<file path="src/rtl/register_bank_pkg.sv">
// Shared types and defaults for the integer register bank and its pending-write scoreboard.
package register_bank_pkg;

  localparam int XLEN_DEFAULT         = 32;
  localparam int NUM_REGS_DEFAULT     = 32;
  localparam int MAX_INFLIGHT_DEFAULT = 3;

  localparam logic [4:0] ZERO_REG = 5'd0;

  typedef logic [4:0] reg_addr_t;

  function automatic int pend_width(input int max_inflight);
    return $clog2(max_inflight + 1);
  endfunction

  typedef logic [pend_width(MAX_INFLIGHT_DEFAULT)-1:0] pend_cnt_t;

endpackage

</file>
<file path="src/rtl/register_scoreboard.sv">
// Per-register pending-write counters, RAW/saturation stall generation and the sticky
// writeback-without-pending error flag.
module register_scoreboard
  import register_bank_pkg::*;
#(
  parameter int NUM_REGS       = NUM_REGS_DEFAULT,
  parameter int NUM_READ_PORTS = 2,
  parameter int MAX_INFLIGHT   = MAX_INFLIGHT_DEFAULT,
  parameter int ADDR_W         = $clog2(NUM_REGS)
) (
  input  logic                                  clk,
  input  logic                                  rst_n,
  input  logic [NUM_READ_PORTS-1:0][ADDR_W-1:0] rd_addr,
  input  logic                                  wr_en,
  input  logic [ADDR_W-1:0]                     wr_addr,
  input  logic                                  issue_valid,
  input  logic [NUM_READ_PORTS-1:0]             issue_rs_used,
  input  logic                                  issue_rd_we,
  input  logic [ADDR_W-1:0]                     issue_rd,
  input  logic                                  flush,
  output logic                                  stall,
  output logic                                  sb_error
);

  localparam int PEND_W = pend_width(MAX_INFLIGHT);
  localparam int SLOTS  = 1 << ADDR_W;
  localparam logic [PEND_W-1:0] PEND_ZERO = {PEND_W{1'b0}};
  localparam logic [PEND_W-1:0] PEND_ONE  = PEND_W'(1);
  localparam logic [PEND_W-1:0] PEND_MAX  = PEND_W'(MAX_INFLIGHT);
  localparam logic [ADDR_W-1:0] ADDR_ZERO = {ADDR_W{1'b0}};

  // Slots at or above NUM_REGS exist only so every address indexes in range; they stay zero.
  logic [PEND_W-1:0]         pend_r [SLOTS];
  logic [NUM_READ_PORTS-1:0] raw_hit_s;
  logic [SLOTS-1:0]          inc_s;
  logic [SLOTS-1:0]          dec_s;
  logic                      full_hit_s;
  logic                      stall_s;
  logic                      accept_s;
  logic                      sb_error_r;

  function automatic logic wb_hit(input logic en, input logic [ADDR_W-1:0] wa,
                                  input logic [ADDR_W-1:0] a);
    return en && (wa == a) && (a != ADDR_ZERO);
  endfunction

  // Hazard detection, issue acceptance and per-register counter deltas.
  always_comb begin
    raw_hit_s = {NUM_READ_PORTS{1'b0}};
    for (int i = 0; i < NUM_READ_PORTS; i++) begin
      // A writeback retiring the last pending write is covered by the read bypass.
      if (issue_rs_used[i] && (rd_addr[i] != ADDR_ZERO) && (pend_r[rd_addr[i]] != PEND_ZERO) &&
          !((pend_r[rd_addr[i]] == PEND_ONE) && wb_hit(wr_en, wr_addr, rd_addr[i]))) begin
        raw_hit_s[i] = 1'b1;
      end else begin
        raw_hit_s[i] = 1'b0;
      end
    end
    full_hit_s = issue_rd_we && (issue_rd != ADDR_ZERO) && (pend_r[issue_rd] == PEND_MAX) &&
                 !wb_hit(wr_en, wr_addr, issue_rd);
    stall_s    = issue_valid && !flush && ((|raw_hit_s) || full_hit_s);
    accept_s   = issue_valid && !stall_s && !flush;
    inc_s      = {SLOTS{1'b0}};
    dec_s      = {SLOTS{1'b0}};
    for (int r = 1; r < SLOTS; r++) begin
      inc_s[r] = accept_s && issue_rd_we && (issue_rd == ADDR_W'(r)) && (r < NUM_REGS);
      dec_s[r] = wb_hit(wr_en, wr_addr, ADDR_W'(r)) && (pend_r[r] != PEND_ZERO);
    end
  end

  // Pending-write counters; flush wipes all tracking.
  always_ff @(posedge clk or negedge rst_n) begin
    if (!rst_n) begin
      for (int r = 0; r < SLOTS; r++) pend_r[r] <= PEND_ZERO;
    end else if (flush) begin
      for (int r = 0; r < SLOTS; r++) pend_r[r] <= PEND_ZERO;
    end else begin
      for (int r = 0; r < SLOTS; r++) begin
        if ((r == 0) || (r >= NUM_REGS)) begin
          pend_r[r] <= PEND_ZERO;
        end else begin
          case ({inc_s[r], dec_s[r]})
            2'b10:   pend_r[r] <= pend_r[r] + PEND_ONE;
            2'b01:   pend_r[r] <= pend_r[r] - PEND_ONE;
            default: pend_r[r] <= pend_r[r];
          endcase
        end
      end
    end
  end

  // Sticky flag for a writeback that had no matching issue.
  always_ff @(posedge clk or negedge rst_n) begin
    if (!rst_n) begin
      sb_error_r <= 1'b0;
    end else if (wr_en && (wr_addr != ADDR_ZERO) && (pend_r[wr_addr] == PEND_ZERO) && !flush) begin
      sb_error_r <= 1'b1;
    end
  end

  assign stall    = stall_s;
  assign sb_error = sb_error_r;

endmodule

</file>
<file path="src/rtl/register_bank_scoreboard.sv">
// Multi-port integer register bank with write-first bypass, hard-wired x0 and an
// attached pending-write scoreboard for decode-stage hazard stalls.
module register_bank_scoreboard
  import register_bank_pkg::*;
#(
  parameter  int XLEN           = XLEN_DEFAULT,
  parameter  int NUM_REGS       = NUM_REGS_DEFAULT,
  parameter  int NUM_READ_PORTS = 2,
  parameter  int MAX_INFLIGHT   = MAX_INFLIGHT_DEFAULT,
  localparam int ADDR_W         = $clog2(NUM_REGS)
) (
  input  logic                                  clk,
  input  logic                                  rst_n,
  input  logic [NUM_READ_PORTS-1:0][ADDR_W-1:0] rd_addr,
  output logic [NUM_READ_PORTS-1:0][XLEN-1:0]   rd_data,
  input  logic                                  wr_en,
  input  logic [ADDR_W-1:0]                     wr_addr,
  input  logic [XLEN-1:0]                       wr_data,
  input  logic                                  issue_valid,
  input  logic [NUM_READ_PORTS-1:0]             issue_rs_used,
  input  logic                                  issue_rd_we,
  input  logic [ADDR_W-1:0]                     issue_rd,
  output logic                                  stall,
  input  logic                                  flush,
  output logic                                  sb_error
);

  localparam logic [ADDR_W-1:0] ADDR_ZERO = {ADDR_W{1'b0}};

  logic [XLEN-1:0]                       regs_r [1:NUM_REGS-1];
  logic [NUM_READ_PORTS-1:0][XLEN-1:0]   stored_s;
  logic [NUM_READ_PORTS-1:0][XLEN-1:0]   rd_data_s;

  // Register storage; x0 has no physical flop, so writes to it fall through.
  always_ff @(posedge clk or negedge rst_n) begin
    if (!rst_n) begin
      for (int r = 1; r < NUM_REGS; r++) regs_r[r] <= {XLEN{1'b0}};
    end else begin
      for (int r = 1; r < NUM_REGS; r++) begin
        if (wr_en && (wr_addr == ADDR_W'(r))) regs_r[r] <= wr_data;
      end
    end
  end

  // Read muxes: x0 reads zero, a same-cycle writeback wins over storage.
  always_comb begin
    stored_s  = {NUM_READ_PORTS{{XLEN{1'b0}}}};
    rd_data_s = {NUM_READ_PORTS{{XLEN{1'b0}}}};
    for (int i = 0; i < NUM_READ_PORTS; i++) begin
      for (int r = 1; r < NUM_REGS; r++) begin
        stored_s[i] = (rd_addr[i] == ADDR_W'(r)) ? regs_r[r] : stored_s[i];
      end
      if (rd_addr[i] == ADDR_ZERO) begin
        rd_data_s[i] = {XLEN{1'b0}};
      end else if (wr_en && (wr_addr == rd_addr[i])) begin
        rd_data_s[i] = wr_data;
      end else begin
        rd_data_s[i] = stored_s[i];
      end
    end
  end

  assign rd_data = rd_data_s;

  register_scoreboard #(
    .NUM_REGS       (NUM_REGS),
    .NUM_READ_PORTS (NUM_READ_PORTS),
    .MAX_INFLIGHT   (MAX_INFLIGHT),
    .ADDR_W         (ADDR_W)
  ) u_scoreboard (
    .clk           (clk),
    .rst_n         (rst_n),
    .rd_addr       (rd_addr),
    .wr_en         (wr_en),
    .wr_addr       (wr_addr),
    .issue_valid   (issue_valid),
    .issue_rs_used (issue_rs_used),
    .issue_rd_we   (issue_rd_we),
    .issue_rd      (issue_rd),
    .flush         (flush),
    .stall         (stall),
    .sb_error      (sb_error)
  );

endmodule

</file>
<file path="config.mk">
export PLATFORM = asap7
export DESIGN_NAME = register_bank_scoreboard
export DESIGN_NICKNAME = d
export VERILOG_FILES = /design/src/rtl/register_bank_pkg.sv /design/src/rtl/register_scoreboard.sv /design/src/rtl/register_bank_scoreboard.sv
export SDC_FILE = /design/constraint.sdc
export NUM_CORES = 2
export LEC_CHECK = 0
export ABC_AREA = 1
export BUFFER_PORTS_ARGS = -buffer_cell BUFx4_ASAP7_75t_R
export CAP_MARGIN = 20
export CELL_PAD_IN_SITES_DETAIL_PLACEMENT = 1
export CELL_PAD_IN_SITES_GLOBAL_PLACEMENT = 1
export CORE_AREA = 1.2 1.2 48.6 48.8
export CORNER = TC
export DETAILED_ROUTE_END_ITERATION = 8
export DIE_AREA = 0 0 49.8 50
export GPL_ROUTABILITY_DRIVEN = 0
export PLACE_DENSITY = 0.83
export SKIP_CTS_REPAIR_TIMING = 1
export SLEW_MARGIN = 20
export SYNTH_ARGS = -nofsm -noshare
export SYNTH_HDL_FRONTEND = slang
export SYNTH_SLANG_ARGS = --single-unit
</file>
<file path="constraint.sdc">
# times in ps, capacitances in fF
create_clock -name clk -period 430 [get_ports clk]
set_input_delay 43 -clock clk [delete_from_list [all_inputs] [get_ports clk]]
set_output_delay 43 -clock clk [all_outputs]
set_load 0.5 [all_outputs]
</file>
==> results.md <==
* Status: finished, violations left
* Failing checks: setup timing
* Leakage at 1018 nW
* Bufs on Longest Clock Path at 3
* Crit path required time at 387 ps
* Crit path max fanout at 3
* Top cells by area, synth: DFFASRHQNx1 38%, NOR2x1 11%, AO21x1 10%
* CP Capture Type: primary output
* Max Cap Viol at 0
* Area delta synth->final at 16.82%
* Ys flop type: DFFASRHQNx1
* ANT nets after route at 0
* Share of layout cells above drive strength 1 at 22.02%
* Max-slew headroom at 12.84%
* DR vias/cell at 7.944
* Launching point of the worst reg2reg path: u_scoreboard.pend_r[30]$_DFFE_PN0P_
* Count leader, synth: NOR2x1
* Synth top area share at 38.11%
* Reg2reg setup slack at -71 ps
* Path type of the worst min-delay path: input pin to flop
* DIE WIDTH at 49.80 um
* Hpwl dp at 23,170 um
* Worst Clk Skew at 11.11 ps
* CP Launch Type: flop
* Tcrit/Tclk final at 131.5%
* FF-to-FF End: u_scoreboard.pend_r[9]$_DFFE_PN0P_
* # DRC at 0
* DRT Pass-1 Iters at 6
* Yosys reg bits at 1,055
* Via count at 82,060
* Arrival @ worst endpoint at 522 ps
* Fin. Hold Viols at 0
* DRT iter0 DRCs at 1,822
* Minimum clock period at 565.4 ps
* Worst hold stages at 3
* GRT overflow at 0
* Core ar. at 2238 um2
* Sequential fraction of the synthesis area at 38.11%
* Chip Height at 50 um
* Fillers at 15,580
* Nets at 9,901
* Final Setup Violations at 127
* Clock slew at reported path FFs at 20 ps
* Non-Filler Instances at 10,330
* Pin count of the biggest net entering global routing at 98
* WL/cell at 2.986 um
* Port Buffers at 125
* CTS Root Cell: BUFx16f
* Io pins at 126
* Ys async rst share at 100.0%
* Power Density at 8099 nW/um2
* Worst hold start: wr_data[22]
* Final worst slack at -135.4 ps
* Max Fclk at 1769 MHz
* Post-Syn Instances at 8,184
* Worst Reg-to-Reg Cells at 17
* Synth unique cells at 51
* Row Count at 175
* Yosys Warn Count at 1
* First-pass GRT wire length at 44,420 um
* TritonCTS clock tree: done
* Synth area leader: DFFASRHQNx1
* Mapped Area at 1049 um2
* Slew Viols, Final at 0
* Hold path endpoint: regs_r[22]$_DFFE_PN0P_
* Worst-Skew Late Latency at 102 ps
* Initial Util at 46.90%
* Worst Tran Pin Value at 278.9 ps
* RSZ-0062 raised after global routing: yes
* Clock Sinks at 1,055
* Placed Cells at 10,080
* Vias in the first global route at 75,020
* Tot GR Track Use at 14.07%
* Max rail drop VDD at 0.004314 V
* CTS buffer count at 60
* Post-Syn Area per Cell at 0.1282 um2
* # diodes at 0
* CP Class: flop to primary output
* Most frequent cells after synthesis: 1,285 x NOR2x1, 1,249 x AO21x1, 1,055 x DFFASRHQNx1, 898 x NAND2x1, 874 x INVx1
* Drt total wl at 30,840 um
* Post-route setup TNS at -11,199 ps
* DP Worst Slack at -137.9 ps
* H-Tree Depth at 2
* Die area at 2490 um2
-- how the worst max path moves through the flow --
stage	startpoint	end	slack [ps]	cells past startpoint
floorplan	u_scoreboard.pend_r[6]$_DFFE_PN0P_	u_scoreboard.pend_r[32]$_DFFE_PN0P_	-19	17
global placement	rd_addr[7]	rd_data[50]	-133	21
detailed placement	rd_addr[3]	rd_data[10]	-138	23
CTS	regs_r[930]$_DFFE_PN0P_	rd_data[2]	-149	19
global route	regs_r[840]$_DFFE_PN0P_	rd_data[8]	-154	18
finish	regs_r[842]$_DFFE_PN0P_	rd_data[10]	-135	18
-- per-layer routing --
metal / global-route usage [%] / up-vias / wire length (um)
M7: 0 / - / 0
M6: 0 / 0 / 10
M5: 1.820 / 14 / 652
M4: 3.330 / 461 / 3947
M3: 30.92 / 6070 / 16080
M2: 32.21 / 46770 / 10150
M1: - / 28750 / -
-- placed cells by master (no fill, tap or decap), drive strengths merged, types with 296 or more instances in the layout --
cell type / count
NOR2: 1296
BUF: 1274
AO21: 1251
DFFASRHQN: 1055
TIEHI: 1055
NAND2: 911
INV: 907
AND2: 352
NAND3: 338
AOI21: 296
-- where the power goes --
group	internal, mW	switching [mW]
clock network	1.68	1.09
registers	3.53	0.621
logic	1.41	1.59
-- stage by stage --
step | utilization [%] | hold slack (ps) | instance area [um2] | total power [mW]
after floorplan | - | 21.84 | 1100 | 6.357
after global placement | 52.34 | 52.27 | 1171 | 6.972
after detailed placement | 52.34 | 52.61 | 1171 | 7.056
after CTS | 53.86 | -68.89 | 1205 | 9.803
after global routing | 54.79 | -0.4089 | 1226 | 10.18
final | 54.79 | 7.129 | 1226 | 9.929
-- flip-flops by register name (all words and copies together), names as in the netlist --
register               count
u_scoreboard.pend_r       62
regs_r                   992
u_scoreboard.sb_error      1
-- cell type report --
type | count | area [um2] | share of cell area [%]
Multi-Input combinational cell | 5600 | 565.5 | 46.13
Inverter | 892 | 40.47 | 3.302
Tap cell | 438 | 12.77 | 1.042
Timing Repair inverter | 1 | 0.08748 | 0.007136
Sequential cell | 1055 | 399.9 | 32.62
Timing Repair Buffer | 1176 | 127.1 | 10.37
Clock buffer | 98 | 32.41 | 2.644
Clock inverter | 15 | 1.516 | 0.1237
Tie cell | 1055 | 46.15 | 3.764
-- critical path, cell delays in order, from the launching register on --
cell and delay (ps):
DFFASRHQNx1 76, NOR3x1 21, NOR2x1 18, NAND3x1 17
AOI21x1 15, NAND3x1 24, NOR3x1 26, NAND3x1 21
OAI21x1 15, NAND3x1 20, AOI21x1 15, NAND3x1 19
NOR2x1 17, NAND3x1 19, NOR2x1 17, NAND3x1 18
OAI21x1 16, AOI21x1 21, BUFx4f 21
-- cells by family after synthesis --
logic type	after synthesis	share of synthesized area, %
AND/OR/NAND/NOR	3246	30.31
AO/OA/AOI/OAI	2316	22.64
buffers and inverters	1529	8.368
flip-flops	1055	38.11
XOR/XNOR	37	0.5710
other	1	0.004168
(Power assumes the default switching activity.)
